**src/rtl/yolo_osif_packer.sv**
```systemverilog
// Result packer: gathers DBITS-wide elements into TBITS-wide osif words.
// Emits one frame of cfg_len elements; the final word carries last and a partial strobe.
module yolo_osif_packer #(
  parameter int TBITS = 64,
  parameter int TBYTE = 8,
  parameter int DBITS = 8,
  parameter int LEN_W = 16
) (
  input  logic             aclk,
  input  logic             aresetn,
  input  logic             cfg_start,
  input  logic [LEN_W-1:0] cfg_len,
  input  logic             in_valid,
  output logic             in_ready,
  input  logic [DBITS-1:0] in_data,
  output logic             busy,
  output logic             done,
  output logic [TBITS-1:0] osif_data_din,
  output logic [TBYTE-1:0] osif_strb_din,
  output logic             osif_last_din,
  output logic             osif_user_din,
  output logic             osif_write,
  input  logic             osif_full_n
);

  localparam int LANES = TBITS / DBITS;
  localparam int LW    = (LANES > 1) ? $clog2(LANES) : 1;
  localparam int SPL   = DBITS / 8;

  typedef enum logic [1:0] {
    S_IDLE,
    S_PACK,
    S_DRAIN,
    S_DONE
  } state_t;

  state_t           r_state;
  logic [LEN_W-1:0] r_remaining;
  logic [LW-1:0]    r_lane;
  logic             r_first;
  logic [TBITS-1:0] r_pack;
  logic [TBITS-1:0] r_out_data;
  logic [TBYTE-1:0] r_out_strb;
  logic             r_out_last;
  logic             r_out_user;
  logic             r_out_valid;

  logic             w_out_free;
  logic             w_complete;
  logic             w_accept;
  logic             w_load;
  logic             w_xfer;
  logic [TBITS-1:0] w_word;
  logic [TBYTE-1:0] w_strb;

  assign w_out_free = !r_out_valid || osif_full_n;
  assign w_complete = (r_lane == LW'(LANES - 1)) ||
                      (r_remaining == LEN_W'(1));
  assign in_ready   = (r_state == S_PACK) &&
                      (r_remaining != '0) &&
                      (!w_complete || w_out_free);
  assign w_accept   = in_valid && in_ready;
  assign w_load     = w_accept && w_complete;
  assign w_xfer     = r_out_valid && osif_full_n;

  // Lanes above the current one stay zero because r_pack is cleared per word.
  always_comb begin
    w_word = r_pack;
    w_word[r_lane*DBITS +: DBITS] = in_data;
    w_strb = '0;
    for (int k = 0; k < LANES; k++) begin
      if (LW'(k) <= r_lane) w_strb[k*SPL +: SPL] = '1;
    end
  end

  assign osif_data_din = r_out_data;
  assign osif_strb_din = r_out_strb;
  assign osif_last_din = r_out_last;
  assign osif_user_din = r_out_user;
  assign osif_write    = r_out_valid;
  assign busy          = (r_state == S_PACK) || (r_state == S_DRAIN);
  assign done          = (r_state == S_DONE);

  always_ff @(posedge aclk or negedge aresetn) begin
    if (!aresetn) begin
      r_state     <= S_IDLE;
      r_remaining <= '0;
      r_lane      <= '0;
      r_first     <= 1'b0;
      r_pack      <= '0;
      r_out_data  <= '0;
      r_out_strb  <= '0;
      r_out_last  <= 1'b0;
      r_out_user  <= 1'b0;
      r_out_valid <= 1'b0;
    end else begin
      if (w_load) begin
        r_out_data  <= w_word;
        r_out_strb  <= w_strb;
        r_out_last  <= (r_remaining == LEN_W'(1));
        r_out_user  <= r_first;
        r_out_valid <= 1'b1;
      end else if (w_xfer) begin
        r_out_valid <= 1'b0;
      end

      unique case (r_state)
        S_IDLE: begin
          if (cfg_start) begin
            r_remaining <= cfg_len;
            r_lane      <= '0;
            r_first     <= 1'b1;
            r_pack      <= '0;
            r_state     <= (cfg_len != '0) ? S_PACK : S_DONE;
          end
        end
        S_PACK: begin
          if (w_accept) begin
            r_remaining <= r_remaining - 1'b1;
            if (w_complete) begin
              r_lane  <= '0;
              r_first <= 1'b0;
              r_pack  <= '0;
            end else begin
              r_lane <= r_lane + 1'b1;
              r_pack <= w_word;
            end
            if (r_remaining == LEN_W'(1)) r_state <= S_DRAIN;
          end
        end
        S_DRAIN: begin
          if (w_xfer) r_state <= S_DONE;
        end
        S_DONE: r_state <= S_IDLE;
        default: r_state <= S_IDLE;
      endcase
    end
  end

endmodule

```
**config.mk**
```make
export PLATFORM = ihp-sg13g2
export DESIGN_NAME = yolo_osif_packer
export DESIGN_NICKNAME = d
export VERILOG_FILES = /design/src/rtl/yolo_osif_packer.sv
export SDC_FILE = /design/constraint.sdc
export NUM_CORES = 1
export LEC_CHECK = 0
export ABC_AREA = 1
export BUFFER_PORTS_ARGS = -buffer_cell sg13g2_buf_1
export CAP_MARGIN = 20
export CORE_UTILIZATION = 45
export CTS_CLUSTER_SIZE = 8
export DETAILED_ROUTE_END_ITERATION = 10
export PLACE_DENSITY = 0.63
export SLEW_MARGIN = 20
export SYNTH_ARGS = -nofsm -noshare
export SYNTH_HDL_FRONTEND = slang
export SYNTH_SLANG_ARGS = --single-unit
```
**constraint.sdc**
```tcl
create_clock -name aclk -period 1.9 [get_ports aclk]
set_input_delay 0.38 -clock aclk [delete_from_list [all_inputs] [get_ports aclk]]
set_output_delay 0.38 -clock aclk [all_outputs]
set_load 0.02 [all_outputs]
```
# Yosys cells after proc, flatten, opt, wreduce, memory -nomap -nowiden
# Index checks and enable logic that the tools add are counted.
# W data, S select, Z words.
# totals
ff_bits,161
input_bits,29
output_inout_bits,78
word_cells,82
# op_classes
addsub,3
n_lt_le_gt_ge,7
n_eq_ne,10
shifts,2
muxes,31
reduce_logical,19
# ops
operator,n
$mux W64,3
$pmux W64 S2,1
$bwmux W64,1
$shift A8 B34 Y64 const A,1
$shiftx A8 B34 Y64,1
$neg A6 Y34,1
$mux W16,2
$pmux W16 S2,1
$reduce_bool A16 Y1,2
$eq A16 B1 Y1 const B,1
$sub A16 B1 Y16 const B,1
$le A3 B3 Y1 const A,4
$mux W1,12
$mux W2,5
$ne A2 B2 Y1 const B,5
$mux W3,3
$pmux W2 S4,1
$reduce_and A4 Y1,2
$le A2 B3 Y1 const A,2
$pmux W3 S2,1
$logic_and A1 B1 Y1,5
$eq A2 B2 Y1 const B,2
$logic_or A1 B1 Y1,4
$reduce_bool A2 Y1,2
8 further kinds,9

# Logic depth before layout (Yosys ltp)
# Gate-level depths: netlist (run 1).
# depth
depth_word,8
depth_mapped,15
ltp_nobuf,13

# Least setup slack after synthesis (run 1)
# OpenSTA, ideal clock, no wires.
# synth_timing
kind,flip-flop to flip-flop
start,reg r_remaining[0]
end,reg r_out_strb[1] (netlist: osif_strb_din[1])
arrival_time_ns,1.260
required_ns,1.770
path_slack_ns,0.510
path_stages_with_launch,14
period_less_slack_ns,1.390
cell_sequence,dfrbpq_1 -> nor2_2 -> nand2_2 -> nor2_2 -> nand3_1 -> nand2_2 -> nand2_2 -> and2_1 -> nand3_1 -> buf_2 -> buf_8 -> buf_8 -> nand2_1 -> o21ai_1
# synth_between
elab_chain_cells,7
# synth_rtl
element,line,text
"start, declared",38,logic [LEN_W-1:0] r_remaining;
"start signal, assigned",110,r_remaining <= cfg_len;
"start signal, assigned",119,r_remaining <= r_remaining - 1'b1;
$eq A16 B1 Y1,58,(r_remaining == LEN_W'(1));
$logic_or A1 B1 Y1,57,assign w_complete = (r_lane == LW'(LANES - 1)) ||
$logic_not A1 Y1,61,(!w_complete || w_out_free);
$logic_or A1 B1 Y1,61,
$logic_and A1 B1 Y1 *,60,(r_remaining != '0) &&
via in_ready,14,"output logic in_ready,"
$logic_and A1 B1 Y1 *,62,assign w_accept = in_valid && in_ready;
$logic_and A1 B1 Y1 *,63,assign w_load = w_accept && w_complete;
"end signal, assigned",99,r_out_strb <= w_strb;
"end, declared",43,logic [TBYTE-1:0] r_out_strb;
# The timed path passes the listed nets; every way through them passes the cells marked *.
# A chain may end at the register's enable or synchronous reset.

# Final worst setup path (run 1)
# layout_timing
start,reg r_remaining[9]
end,out in_ready
# layout_between
elab_chain_cells,5
# layout_rtl
element,line
$eq A16 B1 Y1,58
$logic_or A1 B1 Y1,57
$logic_not A1 Y1,61
$logic_or A1 B1 Y1,61
$logic_and A1 B1 Y1 *,60
"end, declared",14
# Every way passes the cells marked *; elsewhere a longest branch is shown, timed or not.

==> summary.md, run 1 <==
| Metric | Value |
|---|---|
| Yosys cell types | 25 |
| Critical Path RT | between 1.5 and 2 ns |
| Final min period | 1.75 ns |
| CP max stage cell | dfrbpq_1 |
| Drt total wl | 28.1 mm |
| Final std cells w/o fill | 1,161 |
| WL per Instance | 24.2 µm |
| First drt pass iteration count | 4 |
| Metal4 routed WL | 305 µm |
| Fin. max-slew vios | 0 |
| Metal3 wire len | 13.1 mm |
| Reg2reg start | r_remaining[9] |
| Area leader, netlist | dfrbpq_1 |
| Num rows | 47 |
| Tcrit/Tclk final | roughly nine tenths |
| Max cap viols | 0 |
| CTS root buffer | buf_8 |
| Initial Util | 46.4% |
| Die Wd | 218 µm |
| Core Footprint | 32,300 µm² |
| Worst IR drop on VDD | 0.00673 V |
| Worst min path class | in -> reg |
| Sequential fraction of the synthesis area | 52.6% |
| Dpl hpwl | ~21 mm |
| Hold-fix buffers, CTS | 0 |
| Seq cells post-synth | roughly 160 |
| Most common cell after layout, fill and taps aside | buf_1 |
| Routability cong. | ~0.53 |
| Port buffer count | 106 |
| Ant diodes | 0 |
| Hold Startpoint | cfg_start |
| Share of cells above drive strength 1 | 16.3% |
| Syn Nets | between 900 and 1,000 |
| Max Clock Skew | between 0.005 and 0.006 ns |
| Clock sink count | between 150 and 200 |
| CP startpoint | r_remaining[9] |
| Syn Inst Count | 932 |
| Sequence of cells on the critical path | nor3_2 -> nor2b_1 -> nand2_1 -> nand2_1 -> nand2_1 -> and2_1 -> buf_1 |
| TritonCTS Buffers | between 40 and 50 |
| Setup CP Type | reg -> out |
| Top delay family on crit path | simple AND/OR/NAND/NOR gates |
| Tapcell Cnt | 0 |
| NumNets Final | 1,191 |
| Gr usage total | 8.10% |
| # H-tree levels | 5 |
| CP max FO | 4 |
| Die height | 218 µm |
| Iter 0 DRT Violations | 286 |
| CP dominant cell by count | nand2_1 |
| Remaining DRCs | 0 |
| Pin count of the biggest net entering global routing | 17 |
| Pwr Total | 8.15 mW |
| Leak Pwr | 1030 nW |
| Ys flop type | dfrbpq_1 |
| Max-fanout violation count | 1 |
| CP Launch Type | flop |
| Maximum clock insertion buffer count | 3 |
| Pwr Density | 467 nW/µm² |
| Clock-pin transition on the worst setup and hold timing paths | 0.03 ns |
| Syn avg cell area | 16.1 µm² |
| Total grt overflow | 0 |
| Setup Viol. Count Final | 0 |
| Via count | 6,532 |
| Final Hold Viols | 0 |
| Worst-skew pair later-pin latency | 0.37 ns |
| Syn-to-layout area delta | 16.3% |
| Max_slew headroom | 86.5% |
| Critical path buffers and inverters | 1 |
| Antenna Nets Post-Route | 0 |
| Status | finished, violations left |
| Failing checks | fanout limit |
| Area contributors post-synth | dfrbpq_1, o21ai_1, nand2_1, nor2_1, a21oi_2 |
| FF-to-FF setup slack | 0.21 ns |
| Vias in the first global route | approximately 7,000 |
| Synthesized area | 15,000 µm² |
| Fmax | 573 MHz |
| Die area | around 47,000 µm² |
| Metal2 WL | ~15 mm |
| Ys Warns | 1 |
| Dpl cells | 1,108 |
| Initial antenna violation count | 0 |
| Commonest non-fill, non-tap cells in the layout | buf_1, nand2_1, o21ai_1 |
| CP arrival | 1.37 ns |
| CTS tree | done |
| Unrepaired setup endpoints after global routing | no |
| Max incr delay on CP | 0.21 ns |
| Least-Margin Pin Slew | 0.337 ns |
| Yosys top cell area share | 52.6% |
| CP Capture Type | primary output |
| I/O pin count | between 100 and 150 |
| Vias per cell | 5.63 |
| First-pass GRT wire length | 44.7 mm |
-- power breakdown --
part           internal, mW  switching [mW]  total (mW)
Combinational        0.0320          0.0903       0.122
Sequential             4.41               0        4.41
Clock                  2.50            1.12        3.62
-- Yosys cell counts (9+ instances only) --
master,number
dfrbpq_1,161
buf_1,25
nand2_2,23
o21ai_1,165
a21oi_1,27
nor2b_1,10
nor2_1,115
nor2_2,31
nand2_1,171
nand3_1,9
inv_1,84
buf_8,21
a21oi_2,47
nand2b_1,11
-- layout make-up --
| type | count | area, µm² |
|---|---|---|
| Inverter | 85 | 464 |
| Timing Repair Buffer | 241 | 2020 |
| Fill cell | 1829 | 14900 |
| Sequential cell | 161 | 7890 |
| Clock buffer | 49 | 1500 |
| Multi-Input combinational cell | 624 | 5550 |
| Clock inverter | 1 | 5.44 |
-- logic make-up (layout without fill, tap and decap cells) --
| kind of cell | Yosys count | in the layout | synth area share [%] |
|---|---|---|---|
| AO/OA/AOI/OAI | 240 | 240 | 16.2 |
| XOR/XNOR | 4 | 4 | 0.387 |
| AND/OR/NAND/NOR | 379 | 379 | 20.2 |
| multiplexers | 1 | 1 | 0.121 |
| buffers and inverters | 147 | 376 | 10.5 |
| flip-flops | 161 | 161 | 52.6 |
-- path summary, 6_finish.rpt --
path,to,depth (start not counted)
setup / recovery,in_ready,7
hold / removal,r_first,3
setup reg to reg,r_pack[38],14
hold reg to reg,r_pack[63],1
max in group asynchronous,osif_data_din[16],3
min in group asynchronous,r_pack[44],2
-- state kept, by name (all words and copies together), names as in the netlist --
name / flops
osif_data_din: 64
osif_last_din: 1
osif_strb_din: 8
osif_user_din: 1
osif_write: 1
r_first: 1
r_lane: 3
r_pack: 64
r_remaining: 16
r_state: 2
-- layer usage --
metal	track usage [%]	vias up	share of wire, %
Metal5	0	-	0
Metal3	13.6	59	46
Metal1	-	3569	-
Metal2	19.3	2904	52
Metal4	0.0464	0	1.1
-- what timing repair did --
action,4_1_cts,5_1_grt
endpoints found under the setup margin,5,55
setup buffers,2,1
resized for setup,0,7
-- tightest hold or removal path, delay by kind of cell --
family	cells	cell delay, ns
buffers and inverters	1	0.07
and+or+nand+nor	2	0.10
-- through the flow --
stage	TNS (ns)	worst slack (ns)	instance area (µm²)	utilization, %	hold WS (ns)
2_1_floorplan	0	0.510	15000	-	0.258
3_3_place_gp	0	0.0960	15900	49.1	0.267
3_5_place_dp	-0.567	-0.138	15900	49.1	0.268
4_1_cts	0	0.0477	17400	53.9	0.205
5_1_grt	0	0.00449	17400	54.0	0.220
6_report	0	0.154	17400	54.0	0.218
Power figures use the tool's default switching activity.
==> run 2: changes to the inputs <==
--- a/config.mk
+++ b/config.mk
@@ -8,10 +8,12 @@
 export ABC_AREA = 1
 export BUFFER_PORTS_ARGS = -buffer_cell sg13g2_buf_1
 export CAP_MARGIN = 20
-export CORE_UTILIZATION = 45
+export CELL_PAD_IN_SITES_DETAIL_PLACEMENT = 1
+export CELL_PAD_IN_SITES_GLOBAL_PLACEMENT = 1
+export CORE_UTILIZATION = 47
 export CTS_CLUSTER_SIZE = 8
 export DETAILED_ROUTE_END_ITERATION = 10
-export PLACE_DENSITY = 0.63
+export PLACE_DENSITY = 0.94
 export SLEW_MARGIN = 20
 export SYNTH_ARGS = -nofsm -noshare
 export SYNTH_HDL_FRONTEND = slang
==> run 2 against run 1 <==
  * The flow still finishes with violations (fanout limit)
  * Setup slack worse by 0.051 ns
  * Routed wire length is 23% higher
  * Sequential share of layout area is 0.40 points higher
  * First-iteration DRC count is 8.0% higher
  * Sequential power hardly changed
  * Count of clock-buffer cells in the layout stayed put
  * Power is 0.32% higher
  * Via count is 7.9% higher
  * Utilization is 1.9 points higher
  * Design area is 0.87% lower
  * Worst hold slack better by 0.015 ns
  * Critical endpoint unchanged
  * Largest cell class unchanged
==> summary.md, run 2 (synthesis gave the netlist of run 1 again) <==
| Metric | Value |
|---|---|
| Vias per cell | 6.09 (+8.3%) |
| Reg area | 7890 µm² (unchanged) |
| Share of cells above drive strength 1 | 15.6% (-0.64 points) |
| Initial antenna violation count | 0 (unchanged) |
| Core Footprint | 31,000 µm² (-4.2%) |
| Commonest non-fill, non-tap cells in the layout | buf_1, nand2_1, o21ai_1 |
| CTS tree | done |
| Ant diodes | 0 (unchanged) |
| Remaining DRCs | 0 (unchanged) |
| Antenna Nets Post-Route | 0 (unchanged) |
| Leak Pwr | 841 nW (-19%) |
| Iter 0 DRT Violations | 309 (+8.0%) |
| Area of the multi-input gates | 5560 µm² (about the same) |
| Failing checks | fanout limit |
| Most Used Layer, Global Route | Metal2 |
| Pre-CTS setup slack | 0.195 ns (+0.333 ns) |
| Final min period | 1.80 ns (+0.0512 ns) |
| Max-fanout violation count | 1 (unchanged) |
| Via count | 7,050 (+7.9%) |
| # H-tree levels | 5 (unchanged) |
| Metal4 routed WL | 1.11 mm (+260%) |
| Fmax | 556 MHz (-2.8%) |
| Metal3 wire len | 13.9 mm (+6.3%) |
| Pwr Density | 473 nW/µm² (+1.2%) |
| Die area | 45,600 µm² (-3.6%) |
| Routability cong. | 0.531 (about the same) |
| First drt pass iteration count | 4 (unchanged) |
| Reg2reg start | r_remaining[5] |
| Pwr Total | 8.18 mW (+0.32%) |
| I/O pin count | 107 (unchanged) |
| Max_slew headroom | 86.3% (-0.23 points) |
| Tapcell Cnt | 0 (unchanged) |
| First-pass GRT wire length | 53.5 mm (+20%) |
| Tcrit/Tclk final | 94.6% (+2.7 points) |
| R2r endpoint | osif_data_din[21] |
| Worst IR drop on VDD | 0.0116 V (+73%) |
| Fin. max-slew vios | 0 (unchanged) |
| Initial Util | 48.4% (+2.0 points) |
| Grt Metal2 use | 27.5% (+8.1 points) |
| Crit path capture | in_ready |
| Hold-fix buffers, CTS | 0 (unchanged) |
| TritonCTS Buffers | 49 (unchanged) |
| CP arrival | 1.42 ns (+0.05 ns) |
| CTS root buffer | buf_8 |
| Gr usage total | 10.3% (+2.1 points) |
| Die height | 214 µm (-1.8%) |
| Max cap viols | 0 (unchanged) |
| CP Capture Type | primary output |
| Worst min path class | in -> reg |
| Metal3 Use GR | 14.7% (+1.1 points) |
| Clock-pin transition on the worst setup and hold timing paths | 0.03 ns (about the same) |
| CP Launch Type | flop |
| Post-route worst setup slack | 0.103 ns (-0.0512 ns) |
| Max Clock Skew | 0.00458 ns (-0.00107 ns) |
| CP startpoint | r_remaining[5] |
| Metal2 WL | 19.7 mm (+34%) |
| R2R depth | 13 (-1) |
| Setup Viol. Count Final | 0 (unchanged) |
| Status | finished, violations left |
| Grt Metal4 use | 0.242% (+0.20 points) |
| Drt total wl | 34.7 mm (+23%) |
| Die Wd | 214 µm (-1.8%) |
| Clock sink count | 161 (unchanged) |
| Syn-to-layout area delta | 15.3% |
| CP max FO | 4 (unchanged) |
| Setup bufs post-CTS | 0 (-2) |
| Worst-skew pair later-pin latency | 0.37 ns (about the same) |
| Setup CP Type | reg -> out |
| Num rows | 46 (-2.1%) |
| Total grt overflow | 0 (unchanged) |
| Dpl hpwl | 24.2 mm (+15%) |
| Vias in the first global route | 7,370 (+5.9%) |
| Maximum clock insertion buffer count | 3 (unchanged) |
| FF-to-FF setup slack | 0.18 ns (-0.03 ns) |
| WL per Instance | 30.0 µm (+24%) |
| Pin count of the biggest net entering global routing | 17 (unchanged) |
| NumNets Final | 1,187 (-0.34%) |
| Fillers | 2,081 (+14%) |
| Critical Path RT | 1.52 ns (about the same) |
| Most common cell after layout, fill and taps aside | buf_1 |
| Port buffer count | 106 (unchanged) |
| Final Hold Viols | 0 (unchanged) |
| Least-Margin Pin Slew | 0.343 ns (+0.00569 ns) |
==> run 2: critical path, stage by stage, from the launching register on <==
cell and delay, ns:
dfrbpq_1 0.22, nor2_1 0.11, nand2_2 0.11, nor2_2 0.11
nand3_1 0.14, nand2_2 0.07, nand2_2 0.07, and2_1 0.09
buf_1 0.13
==> run 2: what timing repair did <==
| action | CTS | global route |
|---|---|---|
| endpoints found under the hold margin | 0 | 0 |
| gates resized for setup | 0 | 5 |
| setup endpoints to repair | 0 | 9 |
==> run 2: worst min-delay path by stage <==
stage / cells after the start / slack [ns] / start / endpoint
2_1_floorplan: 1 / 0.26 / r_pack[57] / r_pack[57]
3_3_place_gp: 1 / 0.27 / r_pack[59] / r_pack[59]
3_5_place_dp: 1 / 0.27 / r_pack[61] / r_pack[61]
4_1_cts: 3 / 0.20 / cfg_start / r_first
5_1_grt: 3 / 0.23 / cfg_start / r_first
6_report: 3 / 0.23 / cfg_start / r_first
==> run 2: report_power, final <==
group	switching [mW]	internal [mW]	total, mW
Combinational	0.0939	0.0322	0.126
Sequential	0	4.41	4.41
Clock	1.14	2.50	3.64
==> run 2: metrics by stage <==
| step | std cells | hold slack [ns] | util, % | cell area (µm²) | TNS, ns |
|---|---|---|---|---|---|
| after floorplan | 932 | 0.258 | - | 15000 | 0 |
| after global placement | 1107 | 0.266 | 50.9 | 15800 | 0 |
| after detailed placement | 1107 | 0.269 | 50.9 | 15800 | 0 |
| after CTS | 1157 | 0.199 | 55.8 | 17300 | 0 |
| after global routing | 1157 | 0.232 | 55.8 | 17300 | -0.0164 |
| final | 1157 | 0.232 | 55.8 | 17300 | 0 |
==> run 2: metal layers <==
metal   vias up  part of all wire (%)
Metal5        -                     0
Metal4        0                   3.2
Metal3      160                    40
Metal2     3326                    57
Metal1     3564                     -
==> run 2: cell type report <==
type	instances	share of cell area, %
Timing Repair Buffer	237	10.8
Multi-Input combinational cell	624	32.1
Clock inverter	1	0.0315
Sequential cell	161	45.6
Inverter	85	2.69
Clock buffer	49	8.70
==> run 3: changes to the inputs <==
==> constraint.sdc (replaced) <==
create_clock -name aclk -period 1.8 [get_ports aclk]
set_input_delay 0.36 -clock aclk [delete_from_list [all_inputs] [get_ports aclk]]
set_output_delay 0.36 -clock aclk [all_outputs]
set_load 0.02 [all_outputs]
==> run 3 against run 2 <==
  * Critical path type unchanged
  * Design area up 0.73%
  * Clock skew up 0.0014 ns
  * The flow still finishes with violations (fanout limit)
  * Utilization up 0.41 points
==> summary.md, run 3 (synthesis gave the netlist of run 1 again) <==
| Metric | Value |
|---|---|
| Status | finished, violations left |
| Failing checks | fanout limit |
| # H-tree levels | 5 (unchanged) |
| Critical path buffers and inverters | 1 (unchanged) |
| Metal4 routed WL | 768 µm (-31%) |
| Share of cells above drive strength 1 | 17.7% (+2.0 points) |
| CP max FO | 5 (+1) |
| Die height | 214 µm (unchanged) |
| Antenna Nets Post-Route | 0 (unchanged) |
| Vias per cell | 6.06 (-0.55%) |
| Clock-pin transition on the worst setup and hold timing paths | 0.03 ns (about the same) |
| I/O pin count | 107 (unchanged) |
| Metal3 wire len | 13.8 mm (-0.99%) |
| Initial Util | 48.4% (unchanged) |
| Setup Viol. Count Final | 0 (unchanged) |
| Top delay family on crit path | simple AND/OR/NAND/NOR gates |
| Maximum clock insertion buffer count | 3 (unchanged) |
| Worst min path class | in -> reg |
| Vias in the first global route | 7,271 (-1.3%) |
| Max_slew headroom | 85.8% (-0.54 points) |
| Die Wd | 214 µm (unchanged) |
| NumNets Final | 1,189 (+0.17%) |
| Final Hold Viols | 0 (unchanged) |
| Core Footprint | 31,000 µm² (unchanged) |
| Combinational Power Share | 1.6% (about the same) |
| Max cap viols | 0 (unchanged) |
| Pwr Density | 496 nW/µm² (+4.8%) |
| Setup CP Type | reg -> out |
| Critical Path RT | 1.44 ns (-0.08 ns) |
| CP dominant cell by count | nand2_2 |
| First drt pass iteration count | 4 (unchanged) |
| Leak Pwr | 826 nW (-1.8%) |
| Clk pwr share | 44.5% (about the same) |
| Die area | 45,600 µm² (unchanged) |
| Net Sw Power | 1.30 mW (+5.2%) |
| TritonCTS Buffers | 49 (unchanged) |
| Remaining DRCs | 0 (unchanged) |
| Routability cong. | 0.530 (about the same) |
| Int Power | 7.33 mW (+5.6%) |
| Iter 0 DRT Violations | 387 (+25%) |
| Least-Margin Pin Slew | 0.357 ns (+0.0136 ns) |
| CP max stage cell | dfrbpq_2 |
| Worst IR drop on VDD | 0.00551 V (-53%) |
| CP Launch Type | flop |
| Most common cell after layout, fill and taps aside | buf_1 |
| Total grt overflow | 0 (unchanged) |
| CTS root buffer | buf_8 |
| Ant diodes | 0 (unchanged) |
| Max-fanout violation count | 1 (unchanged) |
| Drt total wl | 33.0 mm (-4.8%) |
| Syn-to-layout area delta | 16.1% |
| Sequence of cells on the critical path | nor2_2 -> nand2_2 -> nor2_2 -> nand3_1 -> nand2_2 -> nand2_2 -> and2_2 -> buf_2 |
| Via count | 7,023 (-0.38%) |
| Core Util, Final | 56.2% (+0.41 points) |
| Dpl hpwl | 23.9 mm (-1.2%) |
| Fin. max-slew vios | 0 (unchanged) |
| CP arrival | 1.37 ns (-0.05 ns) |
| Port buffer count | 106 (unchanged) |
| Switching Share | 15.0% (-0.048 points) |
| WL per Instance | 28.5 µm (-5.0%) |
| Hold slack | 0.200 ns (-0.0324 ns) |
| Pin count of the biggest net entering global routing | 17 (unchanged) |
| Hold-fix buffers, CTS | 0 (unchanged) |
| Metal2 WL | 18.5 mm (-6.3%) |
| Commonest non-fill, non-tap cells in the layout | buf_1, nand2_1, o21ai_1 |
| Num rows | 46 (unchanged) |
| First-pass GRT wire length | 50.9 mm (-5.0%) |
| Tapcell Cnt | 0 (unchanged) |
| Gr usage total | 9.69% (-0.56 points) |
| Worst-skew pair later-pin latency | 0.37 ns (about the same) |
| Fmax | 580 MHz |
| Clock sink count | 161 (unchanged) |
| Sequential Power Share | 54.0% (about the same) |
| Initial antenna violation count | 0 (unchanged) |
| Max incr delay on CP | 0.20 ns (-0.02 ns) |
| CTS tree | done |
| CP Capture Type | primary output |
| Max Clock Skew | 0.00593 ns (+0.00135 ns) |
| Final min period | 1.73 ns |
| Tcrit/Tclk final | 95.8% |
run 3: final cells by class:
type,instances,area [µm²]
clock inverter,1,5.44
sequential,161,7890
multi-input combinational,624,5580
timing repair buffer,239,1970
inverter,85,464
fill,2114,13600
clock buffer,49,1500
run 3: stage by stage:
stage	setup WS (ns)	cells	instance area, µm²	power, mW	setup TNS (ns)
after CTS	0.00680	1152	17300	8.65	0
after floorplan	0.410	932	15000	4.73	0
after global placement	0.192	1099	15800	4.83	0
final	0.0749	1159	17400	8.63	0
after global routing	-0.0430	1159	17400	8.81	-0.178
after detailed placement	0.00590	1101	15800	4.83	0
run 3: routing by layer:
metal / part of all wire, % / global-route usage, % / up-vias
Metal5: 0.13 / 0 / -
Metal3: 42 / 14.5 / 130
Metal4: 2.3 / 0.107 / 2
Metal1: - / - / 3562
Metal2: 56 / 25.3 / 3329
run 3: worst paths after layout:
check | start | to | slack, ns | cells after the start
setup / recovery | r_remaining[1] | in_ready | 0.07 | 8
min in group asynchronous | aresetn | osif_strb_din[4] | 0.46 | 1
setup reg to reg | r_remaining[1] | osif_data_din[15] | 0.12 | 14
max in group asynchronous | aresetn | r_pack[16] | 0.72 | 4
hold / removal | cfg_start | r_first | 0.20 | 3
hold reg to reg | r_pack[59] | r_pack[59] | 0.28 | 1
run 3: worst reg2reg max path, stage delays in order (launching register included):
cell	delay [ns]
dfrbpq_2	0.20
nor2_2	0.10
nand2_2	0.11
nor2_2	0.11
nand3_1	0.14
nand2_2	0.07
nand2_2	0.06
and2_2	0.11
nand3_1	0.06
buf_8	0.10
buf_2	0.13
buf_2	0.11
buf_2	0.12
nand2_1	0.06
o21ai_1	0.05
run 3: power groups by stage:
stage | clock, mW | sequential [mW] | combinational [mW]
after floorplan | 0 | 4.70 | 0.0299
after global placement | 0 | 4.70 | 0.130
after detailed placement | 0 | 4.70 | 0.134
after CTS | 3.86 | 4.66 | 0.136
after global routing | 4.00 | 4.66 | 0.149
final | 3.84 | 4.66 | 0.134
run 3: repair_timing:
item                       in CTS  in global routing
pin swaps                       0                  3
setup endpoints to repair       5                 64
resized for setup               3                 12
setup buffers                   1                  7
